Note: the PDK is modified. The flow below ran on IHP SG13G2 with a modified .lib file, in which the cells' delays, pin capacitances and power were randomly rescaled. The results are therefore not those of the original IHP SG13G2. The other PDK files (.lef, .gds, wire RC) are unchanged.

$ cat config.mk
export PLATFORM = ihp-sg13g2
export DESIGN_NAME = y_mux_4to1
export DESIGN_NICKNAME = d
export VERILOG_FILES = /design/src/rtl/y_mux_4to1.sv
export SDC_FILE = /design/constraint.sdc
export NUM_CORES = 1
export LEC_CHECK = 0
export ABC_CLOCK_PERIOD_IN_PS = 1000
export BUFFER_PORTS_ARGS = -buffer_cell sg13g2_buf_2
export CAP_MARGIN = 20
export CORE_UTILIZATION = 36
export CTS_CLUSTER_DIAMETER = 60
export DETAILED_ROUTE_END_ITERATION = 16
export LIB_FILES = /design/modified/sg13g2_stdcell_typ_1p20V_25C.lib
export PLACE_DENSITY = 0.88
export SYNTH_ARGS = -nofsm -noshare
export SYNTH_HDL_FRONTEND = slang
export SYNTH_SLANG_ARGS = --single-unit
$ cat constraint.sdc
create_clock -name clk -period 1 [get_ports clk]
set_clock_uncertainty 0.15 [all_clocks]
set_input_delay 0.15 -clock clk [delete_from_list [all_inputs] [get_ports clk]]
set_output_delay 0.15 -clock clk [all_outputs]
set_load 0.01 [all_outputs]
$ cat src/rtl/y_mux_4to1.sv
// 4:1 data mux built from two stages of 2:1 muxes, with a registered copy of
// the result and the select that produced it.
module y_mux_4to1 #(
    parameter int unsigned SIZE = 32
) (
    output logic [SIZE-1:0] z,
    input  logic [SIZE-1:0] a0,
    input  logic [SIZE-1:0] a1,
    input  logic [SIZE-1:0] a2,
    input  logic [SIZE-1:0] a3,
    input  logic [1:0]      c,
    input  logic            clk,
    input  logic            rst_n,
    output logic [SIZE-1:0] z_q,
    output logic [1:0]      c_q
);

    logic [SIZE-1:0] lo_sel;
    logic [SIZE-1:0] hi_sel;

    // The ternary merges bitwise on an X select, so bits where both inputs
    // agree stay known and differing bits go X, as a gate-level mux would.
    always_comb begin
        lo_sel = c[0] ? a1 : a0;
        hi_sel = c[0] ? a3 : a2;
        z      = c[1] ? hi_sel : lo_sel;
    end

    always_ff @(posedge clk) begin
        if (!rst_n) begin
            z_q <= '0;
            c_q <= 2'b00;
        end else begin
            z_q <= z;
            c_q <= c;
        end
    end

endmodule

$ cat ihp-sg13g2_excerpts/config.mk
# Some lines of ihp-sg13g2/config.mk
# A value set with ?= is a default, which the design's own settings replace.
export DONT_USE_CELLS += \
sg13g2_lgcp_1 \
sg13g2_sighold \
sg13g2_slgcp_1 \
sg13g2_dfrbp_2
export IO_PLACER_V ?= Metal2
export IO_PLACER_H ?= Metal3
export CORE_MARGIN ?= 17.5
export PLACE_DENSITY ?= 0.65
export MIN_ROUTING_LAYER    ?= Metal2
export MAX_ROUTING_LAYER    ?= Metal5
$ cat ihp-sg13g2_excerpts/tech.lef
# Some lines of ihp-sg13g2/lef/sg13g2_tech.lef
LAYER Metal2
  TYPE ROUTING ;
  DIRECTION VERTICAL ;
  PITCH 0.48 ;
  WIDTH 0.20 ;
END Metal2
LAYER Metal3
  TYPE ROUTING ;
  DIRECTION HORIZONTAL ;
  PITCH 0.42 ;
  WIDTH 0.20 ;
END Metal3
LAYER Metal4
  TYPE ROUTING ;
  DIRECTION VERTICAL ;
  PITCH 0.48 ;
  WIDTH 0.20 ;
END Metal4
LAYER Metal5
  TYPE ROUTING ;
  DIRECTION HORIZONTAL ;
  PITCH 0.42 ;
  WIDTH 0.20 ;
END Metal5
# Some lines of ihp-sg13g2/lef/sg13g2_stdcell.lef
SITE CoreSite
  CLASS CORE ;
  SIZE 0.48 BY 3.78 ;
END CoreSite
$ cat ihp-sg13g2_excerpts/setRC.tcl
# Some lines of ihp-sg13g2/setRC.tcl
# kohm/um and pF/um, for estimates until the routed wires are extracted.
set_layer_rc -layer Metal2 -resistance 2.53519E-03 -capacitance 1.69121E-04
set_layer_rc -layer Metal3 -resistance 1.54329E-03 -capacitance 1.82832E-04
set_layer_rc -layer Metal4 -resistance 6.31424E-04 -capacitance 1.66454E-04
set_layer_rc -layer Metal5 -resistance 6.84051E-04 -capacitance 8.57431E-05
set_wire_rc -signal -resistance 2.07259E-03 -capacitance 1.73072E-04
set_wire_rc -clock -resistance 2.48603E-03 -capacitance 1.44812E-04
$ cat ihp-sg13g2_excerpts/modified/cells.lib
/* Modified .lib (not the original IHP SG13G2 values) */
/* An excerpt, not the whole library; the values are the modified ones that the flow read. It holds,
   for a selection of cell families, the type with the most total area after synthesis of the first
   run. It also covers part of the worst setup path after synthesis of the first run. Delay tables
   are given for some arcs of that path, cut to the rows and columns near its slews and loads. Where
   several tables fit an arc's edges, the slowest sets its delay; tables that set no delay on this
   path are left out. The other tables are samples, cut to their first index points. Other cells,
   attributes and tables are omitted. */
/* /design/modified/sg13g2_stdcell_typ_1p20V_25C.lib (modified) */
library (sg13g2_stdcell_typ_1p20V_25C) {
  delay_model : table_lookup;
  capacitive_load_unit (1,pf);
  leakage_power_unit : "1pW";
  time_unit : "1ns";
  voltage_unit : "1V";
  nom_voltage : 1.2;
  power_lut_template (POWER_7x7ds1) {
    variable_1 : input_transition_time;
    variable_2 : total_output_net_capacitance;
  }
  lu_table_template (TIMING_DELAY_7x7ds1) {
    variable_1 : input_net_transition;
    variable_2 : total_output_net_capacitance;
  }
  power_lut_template (passive_POWER_7x1ds1) {
    variable_1 : input_transition_time;
  }
  cell (sg13g2_and2_1) {
    area : 9.072;
    cell_leakage_power : 210.543;
    pin (X) {
      direction : "output";
      function : "(A*B)";
      timing () {
        related_pin : "B";
        timing_sense : positive_unate;
        timing_type : combinational;
        cell_fall (TIMING_DELAY_7x7ds1) {
          index_1 ("0.0186, 0.0966");
          index_2 ("0.001, 0.0234");
          values ( \
            "0.053457, 0.10263", \
            "0.0847083, 0.134865" \
          );
        }
      }
      internal_power () {
        related_pin : "B";
        rise_power (POWER_7x7ds1) {
          index_1 ("0.0186, 0.0966, 0.174");
          index_2 ("0.001, 0.0234");
          values ( \
            "0.0119989, 0.0126169", \
            "0.0116203, 0.0121735", \
            "0.0115514, 0.0120125" \
          );
        }
      }
    }
    pin (A) {
      direction : "input";
      capacitance : 0.00259341;
      rise_capacitance : 0.00259526;
      fall_capacitance : 0.00259155;
    }
    pin (B) {
      direction : "input";
      capacitance : 0.00258684;
      rise_capacitance : 0.00264129;
      fall_capacitance : 0.00253239;
    }
  }
  cell (sg13g2_buf_16) {
    area : 45.36;
    cell_leakage_power : 1316.12;
    pin (X) {
      direction : "output";
      function : "A";
      timing () {
        related_pin : "A";
        timing_sense : positive_unate;
        timing_type : combinational;
        cell_rise (TIMING_DELAY_7x7ds1) {
          index_1 ("0.0186, 0.0966, 0.174");
          index_2 ("0.001, 0.3744");
          values ( \
            "0.0710814, 0.165026", \
            "0.118885, 0.214346", \
            "0.149893, 0.247914" \
          );
        }
      }
    }
    pin (A) {
      direction : "input";
      capacitance : 0.0219944;
      rise_capacitance : 0.0223632;
      fall_capacitance : 0.0216256;
    }
  }
  cell (sg13g2_dfrbpq_1) {
    area : 48.9888;
    cell_leakage_power : 398.202;
    pin (Q) {
      direction : "output";
      function : "IQ";
      timing () {
        related_pin : "CLK";
        timing_sense : non_unate;
        timing_type : rising_edge;
        cell_rise (TIMING_DELAY_7x7ds1) {
          index_1 ("0.0186, 0.0966");
          index_2 ("0.001, 0.0234");
          values ( \
            "0.198516, 0.281376", \
            "0.246231, 0.329822" \
          );
        }
      }
    }
    pin (CLK) {
      direction : "input";
      capacitance : 0.00285277;
      rise_capacitance : 0.00305843;
      fall_capacitance : 0.00261283;
      internal_power () {
        rise_power (passive_POWER_7x1ds1) {
          index_1 ("0.0186, 0.0966");
          values ( \
            "0.0119305, 0.0115133" \
          );
        }
      }
    }
    pin (D) {
      direction : "input";
      capacitance : 0.00146221;
      rise_capacitance : 0.00145182;
      fall_capacitance : 0.00147261;
    }
    pin (RESET_B) {
      direction : "input";
      capacitance : 0.00523926;
      rise_capacitance : 0.00524949;
      fall_capacitance : 0.00523073;
    }
    ff (IQ,IQN) {
      clear : "RESET_B'";
      clocked_on : "CLK";
      next_state : "D";
    }
  }
  cell (sg13g2_mux4_1) {
    area : 38.1024;
    cell_leakage_power : 711.412;
    pin (X) {
      direction : "output";
      function : "(A0*(!S0*!S1))+(A1*(S0*!S1))+(A2*(!S0*S1))+(A3*(S0*S1))";
      timing () {
        related_pin : "S0";
        timing_sense : negative_unate;
        timing_type : combinational;
        when : "(A2 * !A3 * S1)";
        cell_fall (TIMING_DELAY_7x7ds1) {
          index_1 ("0.0186, 0.0966");
          index_2 ("0.001, 0.0234");
          values ( \
            "0.263027, 0.372302", \
            "0.316478, 0.425562" \
          );
        }
      }
      internal_power () {
        related_pin : "S1";
        rise_power (POWER_7x7ds1) {
          index_1 ("0.0186, 0.0966, 0.174");
          index_2 ("0.001, 0.0234, 0.039");
          values ( \
            "0.00609791, 0.00634325, 0.00638072", \
            "0.00633849, 0.00663566, 0.00665518", \
            "0.00656149, 0.00678625, 0.00684529" \
          );
        }
      }
    }
    pin (A0) {
      direction : "input";
      capacitance : 0.00275458;
      rise_capacitance : 0.00279762;
      fall_capacitance : 0.00271153;
    }
    pin (A1) {
      direction : "input";
      capacitance : 0.00273214;
      rise_capacitance : 0.00277254;
      fall_capacitance : 0.00269175;
    }
    pin (A2) {
      direction : "input";
      capacitance : 0.00275324;
      rise_capacitance : 0.00279457;
      fall_capacitance : 0.00271191;
    }
    pin (A3) {
      direction : "input";
      capacitance : 0.00281438;
      rise_capacitance : 0.00285456;
      fall_capacitance : 0.0027742;
    }
    pin (S0) {
      direction : "input";
      capacitance : 0.00816629;
      rise_capacitance : 0.00973235;
      fall_capacitance : 0.00660023;
    }
    pin (S1) {
      direction : "input";
      capacitance : 0.00496787;
      rise_capacitance : 0.00502257;
      fall_capacitance : 0.00491317;
    }
  }
  cell (sg13g2_tiehi) {
    area : 7.2576;
    cell_leakage_power : 58.6468;
    pin (L_HI) {
      direction : "output";
      function : "1";
    }
  }
}
The following results are with the modified .lib, not the original.
## Cells and area after synthesis of the first run, for the excerpt's cell types

Instances and area:

| library cell | number | area of all instances (µm²) |
|---|---|---|
| dfrbpq_1 | 34 | 1665.6 |
| mux4_1 | 32 | 1219.3 |
| and2_1 | 34 | 308.4 |
| buf_16 | 4 | 181.4 |
| tiehi | 1 | 7.3 |
| other types (2) | 7 | 79.8 |
| all cells | 112 | 3461.9 |

## Slew, load and delay along the worst setup path after synthesis of the first run

OpenSTA, ideal clock, no wires.

- Path kind: input to register
- Arrival at the input port: 0.1500 ns

Arcs:

| library cell | arc | edges | input slew (ns) | fanout | load capacitance (pF) | cell delay (ns) |
|---|---|---|---|---|---|---|
| buf_16 | A->X | rise->rise | 0.0000 | 6 | 0.0963 | 0.0836 |
| buf_16 | A->X | rise->rise | 0.0469 | 10 | 0.0973 | 0.1128 |
| mux4_1 | S0->X | rise->fall | 0.0495 | 2 | 0.0125 | 0.3404 |
| and2_1 | B->X | fall->fall | 0.0913 | 1 | 0.0015 | 0.0836 |

- Arrival time: 0.7704 ns
- Data required time: 0.7019 ns
- Path slack: -0.0685 ns

The following results are with the modified .lib, not the original.
==> results.txt, run 1 <==
- Violations in the final reports: negative setup slack
- Fin crit share: 123.0%
- Required @ worst endpoint: 0.70 ns
- After floorplanning, the core was divided into 25 placement rows.
* Leakage: 253.9 nW
* IR drop worst, VDD: 0.004949 V
- Switching fraction of total power: 19.41%
- Sum of buffers and inverters on the critical path: 4
- The routed design has 12030 um of wire.
- Total setup violations reported at the end of the flow: 32
- DP Worst Slack: -0.8130 ns
* Endpoint class of the critical path: output port
- The number of global-route vias before repair was 1999.
- Cell family with most CP delay: buffers and inverters
- The netlist uses 7 different library cells.
- The top cell types in the final layout, fill and taps aside, are sg13g2_buf_2, sg13g2_buf_1, sg13g2_and2_1, sg13g2_tiehi, sg13g2_dfrbpq_1.
* Cell count after synthesis: 112
* Destination of the worst hold path: z_q[30]$_SDFF_PN0_
- The final hold violation count came to 0.
- Post-DRT Antenna Nets: 0
- Minimum period implied by the final worst setup slack: 1.230 ns
- H-Tree Depth: 3
- The first global-routing pass estimated 16720 um of wire.
* Run status: finished with violations
* Proportion of power drawn by combinational gates: 21.8%
- Actual slew at the worst max-slew pin: 0.2014 ns
- Walking the worst path, the cells encountered are buf_16, buf_1, buf_8, mux4_1, buf_2.
- The congestion estimate from routability-driven global placement came to 0.5947.
* Area enclosed by the die boundary: 17710 um2
* Iteration-0 DRC count of the detailed router: 128
* Worst Hold Path Cells: 3
* Commonest non-fill, non-tap cell in the layout: sg13g2_buf_2
- Clock share of power: 19.4%
- Maximum cell stage delay along the critical path: 0.31 ns
- Largest driver fanout on the critical path: 7
- Counting the buffers created by CTS gives 9.
- First-pass detailed-route iteration total: 4
- The cell sitting at the root of the clock tree is a sg13g2_buf_4.
- The initial utilization of the core area, before any placement, comes to 37.60%.
- Metal2 wire length: 7701 um
* Die outline width: 133.1 um
- After detailed routing, the Metal3 layer carries 4205 um of wire.
- Average wire per standard cell: 30.53 um
- Across the run, the number of max-cap violations was 0.
- After routing the design area is 6086 um2.
* Area growth from synthesis to final layout: 75.79%
- Cell area after technology mapping: 3462 um2
* Tap cell count: 0
- Relative max-transition margin: 91.97%
* Pint: 2.901 mW
- In this run the power spent charging and discharging nets is 0.6986 mW.
- Antenna Cells: 0
- In this run, flip-flops and latches consume 58.8% of the power.
- DP Area: 5485 um2
- Share of the yosys chip area belonging to registers: 48.11%
* Ys Warns: 1
- Unrepaired setup endpoints after global routing: yes
* Total vias in the final route: 1884
* Post-route DRC: 0
* Total congestion overflow after global routing: 0
- Floorplan die height: 133.1 um
- In this run the top signal layer used is Metal4.
* Number of buffers between clock root and the deepest sink: 2
* Share of layout cells above drive strength 1: 55.33%
- The synthesized design contains 34 register bits.
- Data arrival, critical path: 0.93 ns
- Num Clock Sinks: 34
- Overall power after layout: 3.600 mW
- Dividing total power by cell area gives a power density of 591.5 nW/um2.
- The initial antenna violation count was 0.
- Critical Setup Path Class: in2out
- Post-Syn Area per Cell: 30.91 um2
* Startpoint of the most critical hold path: rst_n
- Max-slew violations: 0
- Slowest CP cell: sg13g2_mux4_1
- Highest clock rate: 813.2 MHz
- Setup slack on the critical path of the routed design comes to -0.2297 ns.
- Overall routing resource usage: 9.140%
- The HPWL after detailed placement is 10320 um.
- Number of port buffers: 197
- The path class of the tightest hold or removal check is in2reg.
- Detailed routing placed a total of 122 um of wire on Metal4.
- Placeable core area: 9208 um2
- CTS tree: done
- Io pins: 198
* Clock slew at reported path FFs: 0.05 ns
- The max-fanout violation count is 0.
* Number of nets at the end of the flow: 522
* Routed vias/inst: 4.782
* Worst setup SP type: primary input
- Maximum number of pins on one net before global-route repair: 9
==> repair_timing <==
| action | CTS | global route |
|---|---|---|
| resized for setup | 12 | 5 |
| hold endpoints to repair | 3 | 0 |
| hold buffers | 2 | 0 |
| pin swaps | 0 | 0 |
| setup endpoints to repair | 43 | 63 |
| setup buffers | 14 | 11 |
==> cells in the mapped netlist <==
cell,count,area share [%]
sg13g2_and2_1,34,8.9
sg13g2_dfrbpq_1,34,48
sg13g2_mux4_1,32,35
sg13g2_buf_16,4,5.2
sg13g2_buf_4,4,1.7
sg13g2_buf_1,3,0.63
sg13g2_tiehi,1,0.21
==> sequential cells by signal (all words and copies together), names as in the netlist <==
name and cells:
c_q 2, z_q 32
==> worst max path at each step <==
stage / end / cells past startpoint / start / slack [ns]
finish: z[18] / 5 / c[0] / -0.23
CTS: z[21] / 5 / c[0] / -0.21
floorplan: z_q[10]$_SDFF_PN0_ / 4 / c[0] / -0.07
detailed placement: z[21] / 5 / c[0] / -0.81
global placement: z[3] / 4 / c[0] / -0.38
global route: z[18] / 5 / c[0] / -0.26
==> power groups by stage <==
stage | Sequential, mW | Combinational [mW] | Clock, mW
finish | 2.12 | 0.786 | 0.699
global route | 2.12 | 0.842 | 0.798
CTS | 2.11 | 0.756 | 0.724
detailed placement | 2.14 | 0.706 | 0
global placement | 2.14 | 0.689 | 0
floorplan | 2.16 | 0.321 | 0
==> routing by layer <==
| layer | track usage [%] | up-vias |
|---|---|---|
| Metal5 | 0 | - |
| Metal4 | 0 | 0 |
| Metal3 | 11.57 | 28 |
| Metal2 | 26.95 | 840 |
| Metal1 | - | 1016 |
==> stage by stage <==
step	instances	hold WS (ns)	TNS (ns)	util, %
finish	394	0.06407	-4.961	66.09
global route	394	0.05842	-6.795	66.09
CTS	383	0.05352	-5.036	64.55
detailed placement	352	0.2800	-27.65	59.57
global placement	351	0.2871	-18.94	59.49
floorplan	145	0.08946	-1.951	-
==> area by class of cell <==
cell class / count / area [um2]
fillers: 461 / 3123
repair buffers: 245 / 2469
flip-flops and latches: 34 / 1667
multi-input cells: 66 / 1528
tie cells: 34 / 246.8
clock buffers: 15 / 174.2
==> logic make-up after synthesis <==
logic type / share of synthesized area, %
muxes: 35.22
other: 0.2096
buffers and inverters: 7.547
and+or+nand+nor: 8.910
DFF: 48.11
(Power assumes the default switching activity.)
==> run 2: changes to the inputs <==
Settings changed: CORE_MARGIN from default to 25.
The following results are with the modified .lib, not the original.
==> results.txt, run 2 (synthesis gave the netlist of run 1 again) <==
- Run status: finished with violations
* Violations in the final reports: negative setup slack
- Registers with the most flip-flops: z_q (32), c_q (2)
* Commonest non-fill, non-tap cell in the layout: sg13g2_buf_2
- The combined flip-flop and latch cell area is 1666 um2 (-0.11%).
- Final hold viol count: 0 (unchanged)
* Overall routing resource usage: 8.008% (-1.1 points)
* Relative max-transition margin: 95.77% (+3.8 points)
- Worst Hold Path Cells: 3 (unchanged)
* Final setup slack of the worst path: -0.1945 ns (+0.03524 ns)
- Max-slew violations: 0 (unchanged)
* Data arrival, critical path: 0.89 ns (-0.04 ns)
* Areal power density over the cells: 585.8 nW/um2 (-0.98%)
- The number of I/O pins was 198 (unchanged).
* IR drop worst, VDD: 0.005162 V (+4.3%)
- Clock slew at reported path FFs: 0.06 ns (about the same)
- The total number of vias came to 1919 (+1.9%).
- The number of buffer and inverter stages on the critical path is 4 (unchanged).
- The die area came to 21920 um2 (+24%).
- Worst setup SP type: primary input
* Cell family with most CP delay: buffers and inverters
- The maximum cell stage delay along the critical path was 0.32 ns (about the same).
* Maximum number of pins on one net before global-route repair: 9 (unchanged)
- The final routed DRC violation total is 0 (unchanged).
* Highest clock rate: 837.2 MHz (+2.9%)
* Pins over their fanout limit: 0 (unchanged)
- The floorplan die height was 148.1 um (+11%).
- The filler cell count in the final layout came to 459 (-0.43%).
* Area occupied by multi-input gates: 1528 um2 (unchanged)
- Number of buffers between clock root and the deepest sink: 2 (unchanged)
- Fin crit share: 119.4% (-3.5 points)
- The root buffer cell chosen for the clock tree is sg13g2_buf_4.
- The weighted congestion reported at the end of routability-driven placement is 0.5851 (-1.6%).
- Unrepaired setup endpoints after global routing: yes
- The inserted tap cell count came to 0 (unchanged).
- The number of core rows came to 25 (unchanged).
- The number of buffers created by CTS came to 9 (unchanged).
- Overall power after layout: 3.611 mW (+0.32%)
* Critical Setup Path Class: in2out
- Total setup violations reported at the end of the flow: 32 (unchanged)
* Post-layout utilization of the core: 66.96% (+0.87 points)
* Average wire per standard cell: 33.49 um (+9.7%)
- Destination of the worst hold path: z_q[18]$_SDFF_PN0_
- The minimum clock period after layout was 1.194 ns (-0.03524 ns).
- The initial antenna violation count was 0 (unchanged).
- The number of global-route vias before repair is 2065 (+3.3%).
- The die span in x came to 148.1 um (+11%).
- The first-pass GRT wire length was 17940 um (+7.3%).
* Required @ worst endpoint: 0.70 ns (about the same)
- The quantity of I/O buffers inserted on ports was 197 (unchanged).
* Startpoint of the most critical hold path: rst_n
- The total congestion overflow after global routing is 0 (unchanged).
- Slowest CP cell: sg13g2_mux4_1
* Cells along the critical path: buf_16, buf_16, buf_2, mux4_1, buf_2
- Total length of routed wires: 13230 um (+10%)
- Starting Density: 37.60% (unchanged)
- Iteration-0 DRC count of the detailed router: 134 (+4.7%)
* Leading cell types in the layout, fill and taps excluded: sg13g2_buf_2, sg13g2_and2_1, sg13g2_dfrbpq_1, sg13g2_tiehi, sg13g2_mux4_1
* Number of flip-flops under the largest register name: 32 (unchanged)
- The transition time at the pin with the least slew margin was 0.1062 ns (-0.09527 ns).
- The leakage power summed over all cells came to 247.9 nW (-2.4%).
- Largest driver fanout on the critical path: 7 (unchanged)
- CTS tree: done
- z_q holds more flip-flops than any other register.
* DP Worst Slack: -0.3727 ns (+0.4403 ns)
- Area growth from synthesis to final layout: 78.09%
- Antenna Cells: 0 (unchanged)
- The remaining antenna violation count after routing was 0 (unchanged).
- The share of post-route cells with drive strength above 1 came to 58.48% (+3.2 points).
- Num Clock Sinks: 34 (unchanged)
- Maximum capacitance violations: 0 (unchanged)
- Placeable core area: 9208 um2 (unchanged)
- Hold slack final: 0.03673 ns (-0.02735 ns)
- The hold buffer count at CTS came to 0 (-2).
* Endpoint class of the critical path: output port
* H-Tree Depth: 3 (unchanged)
- The number of nets in the finished design is 523 (+0.19%).
- Path type of the worst min-delay path: in2reg
- The HPWL after detailed placement was 11800 um (+14%).
- First-pass detailed-route iteration total: 4 (unchanged)
* Routed vias/inst: 4.858 (+1.6%)
run 2: changes by cell type in the layout (fill, tap and decap cells not counted), sizes merged:
cell and delta:
buf +3, dlygate4sd3 -2
run 2: tightest hold or removal path, cell delays in order:
cell and delay (ns):
sg13g2_buf_2 0.12, sg13g2_buf_8 0.13, sg13g2_and2_1 0.06
run 2: worst max-delay path by stage:
stage,startpoint,endpoint,slack [ns],depth (start not counted)
floorplan,c[0],z_q[10]$_SDFF_PN0_,-0.07,4
global placement,c[0],z[21],-0.34,5
detailed placement,c[0],z[2],-0.37,5
CTS,c[0],z[2],-0.21,5
global route,c[0],z[28],-0.24,5
finish,c[0],z[18],-0.19,5
run 2: through the flow:
stage / TNS (ns) / std cells / cell area (um2)
after CTS: -5.269 / 388 / 6113
after global placement: -16.93 / 357 / 5694
after global routing: -6.421 / 395 / 6165
final: -4.909 / 395 / 6165
after detailed placement: -17.42 / 357 / 5694
after floorplan: -1.951 / 145 / 3701
run 2: layer usage:
layer   track usage [%]  wire length, um  up-vias
Metal2            23.64             8221      855
Metal1                -                -     1016
Metal5                0                0        -
Metal3            9.939             4605       48
Metal4           0.1473              401        0
run 2: layout make-up:
type / instances / area share, %
Clock buffer: 15 / 2.825
Multi-Input combinational cell: 66 / 24.78
Sequential cell: 34 / 27.02
Tie cell: 34 / 4.002
Timing Repair Buffer: 246 / 41.38
run 2: power breakdown:
part	total [mW]	switching [mW]	internal, mW
logic	0.807	0.335	0.472
registers	2.12	0.0179	2.10
clock network	0.689	0.346	0.343
total	3.61	0.698	2.91
run 2: what timing repair did:
action,CTS,global route
endpoints found under the setup margin,32,58
resized for setup,14,1
setup buffers,16,7
==> run 3: changes to the inputs <==
Settings changed: CELL_PAD_IN_SITES_DETAIL_PLACEMENT from default to 0, CELL_PAD_IN_SITES_GLOBAL_PLACEMENT from default to 1, CORE_UTILIZATION 36 to 27, PLACE_DENSITY 0.88 to 0.87.
The following results are with the modified .lib, not the original.
==> results.txt, run 3 (synthesis gave the netlist of run 1 again) <==
* Data arrival, critical path: 0.85 ns (-0.04 ns)
- TritonCTS Buffers: 9 (unchanged)
- The routed length per instance was 35.72 um (+6.7%).
- The worst hold path belongs to the class in2reg.
* First-pass detailed-route iteration total: 4 (unchanged)
* Total setup violations reported at the end of the flow: 32 (unchanged)
* Leakage: 442.4 nW (+78%)
- Metal4 track utilization from global routing: 0% (-0.15 points)
- Actual slew at the worst max-slew pin: 0.1088 ns (+0.002605 ns)
* Maximum number of pins on one net before global-route repair: 9 (unchanged)
- Total congestion overflow after global routing: 0 (unchanged)
* Largest driver fanout on the critical path: 7 (unchanged)
* Commonest non-fill, non-tap cell in the layout: sg13g2_buf_2
- Iteration-0 DRC count of the detailed router: 106 (-21%)
- The number of nets in the finished design is 516 (-1.3%).
- The overall global routing resource usage was 6.845% (-1.2 points).
* Initial antenna violation count: 0 (unchanged)
* Number of flip-flops under the largest register name: 32 (unchanged)
- The depth of the worst hold-timing path came to 3 (unchanged).
* Total length of routed wires: 13860 um (+4.8%)
- Maximum capacitance violations: 0 (unchanged)
- Max-slew violations: 0 (unchanged)
* Endpoint class of the critical path: output port
* Post-DRT Antenna Nets: 0 (unchanged)
- The number of I/O pins came to 198 (unchanged).
- The weighted congestion reported at the end of routability-driven placement is 0.5950 (+1.7%).
- Fin crit share: 115.2% (-4.3 points)
* Worst setup SP type: primary input
- Fillcell total: 713 (+55%)
- Floorplan die height: 163.2 um (+10%)
- The minimum clock period after layout came to 1.152 ns (-0.04279 ns).
- GR Layer Usage Metal3: 8.902% (-1.0 points)
- Critical Setup Path Class: in2out
- Clock root buffer: sg13g2_buf_4
- Register with the most flip-flops: z_q
* H-Tree Depth: 3 (unchanged)
- Unrepaired setup endpoints after global routing: yes
- Pins over their fanout limit: 0 (unchanged)
- Num Clock Sinks: 34 (unchanged)
- Count of non-filler cells in the finished layout: 388 (-1.8%)
- Metal2 is the most crowded layer.
* Relative max-transition margin: 95.66% (-0.10 points)
- The number of core rows came to 29 (+16%).
* Overall power after layout: 3.637 mW (+0.71%)
* Area growth from synthesis to final layout: 78.09% (unchanged)
* Routed vias/inst: 4.827 (-0.64%)
- The ratio of total power to cell area is 589.9 nW/um2 (+0.71%).
- Run status: finished with violations
- Clock slew at reported path FFs: 0.05 ns (about the same)
- The placed cell count came to 349 (-2.2%).
* Via count of the first global-routing pass: 2084 (+0.92%)
- Final setup slack of the worst path: -0.1517 ns (+0.04280 ns)
* Share of layout cells above drive strength 1: 57.22% (-1.3 points)
- The largest registers in the layout are z_q (32), c_q (2).
- Total vias in the final route: 1873 (-2.4%)
- CTS tree: done
- The Metal2 global-route usage came to 19.77% (-3.9 points).
- Tap cell count: 0 (unchanged)
* Starting Density: 28.12% (-9.5 points)
- The HPWL after detailed placement is 12150 um (+3.0%).
- Hold slack final: 0.02766 ns (-0.009066 ns)
- The checks that failed: negative setup slack.
- Antenna Cells: 0 (unchanged)
* Post-layout utilization of the core: 50.07% (-17 points)
- IR drop worst, VDD: 0.006528 V (+26%)
* Final hold viol count: 0 (unchanged)
- Required @ worst endpoint: 0.70 ns (about the same)
- The quantity of I/O buffers inserted on ports was 197 (unchanged).
- The total core area is 12310 um2 (+34%).
* Post-route DRC: 0 (unchanged)
- Leading cell types in the layout, fill and taps excluded: sg13g2_buf_2, sg13g2_and2_1, sg13g2_dfrbpq_1, sg13g2_tiehi, sg13g2_mux4_1
* First-pass GRT wire length: 18540 um (+3.3%)
* Area enclosed by the die boundary: 26650 um2 (+22%)
- The clock tree buffer depth is 2 (unchanged).
- Die outline width: 163.2 um (+10%)
* Highest clock rate: 868.3 MHz (+3.7%)
[run 3: where the power goes]
part,internal [mW],total (mW),switching [mW]
registers,2.10,2.11,0.0181
logic,0.475,0.808,0.334
clock network,0.344,0.714,0.371
[run 3: critical path: stages]
cell	delay (ns)
sg13g2_buf_16	0.09
sg13g2_buf_8	0.13
sg13g2_mux4_1	0.34
sg13g2_buf_2	0.14
[run 3: final cells by class]
type	count	area, um2	share of cell area [%]
clock buffers	15	174.2	2.825
multi-input cells	66	1528	24.78
flip-flops and latches	34	1666	27.02
tie cells	34	246.8	4.002
repair buffers	239	2551	41.38
[run 3: per-layer routing]
metal   wire length [um]  part of all wire (%)
Metal3              4974                    36
Metal5                 0                     0
Metal2              8654                    62
Metal4               231                   1.7
[run 3: worst paths after layout]
kind | from | slack [ns] | to
worst max-delay path | c[0] | -0.15 | z[4]
worst min-delay path | rst_n | 0.03 | z_q[26]$_SDFF_PN0_
[run 3: repair_timing]
item                       CTS  global route
hold endpoints to repair     2             5
resized for setup           15             0
hold buffers                 3             2
setup buffers               14             5
setup endpoints to repair   47            66
[run 3: per-stage QoR]
stage / area (um2) / TNS, ns / setup WS, ns
floorplan: 3701 / -1.951 / -0.06851
global placement: 5585 / -19.64 / -0.3919
detailed placement: 5585 / -20.83 / -0.4364
CTS: 6096 / -4.179 / -0.1568
global route: 6165 / -5.913 / -0.1882
finish: 6165 / -3.741 / -0.1517
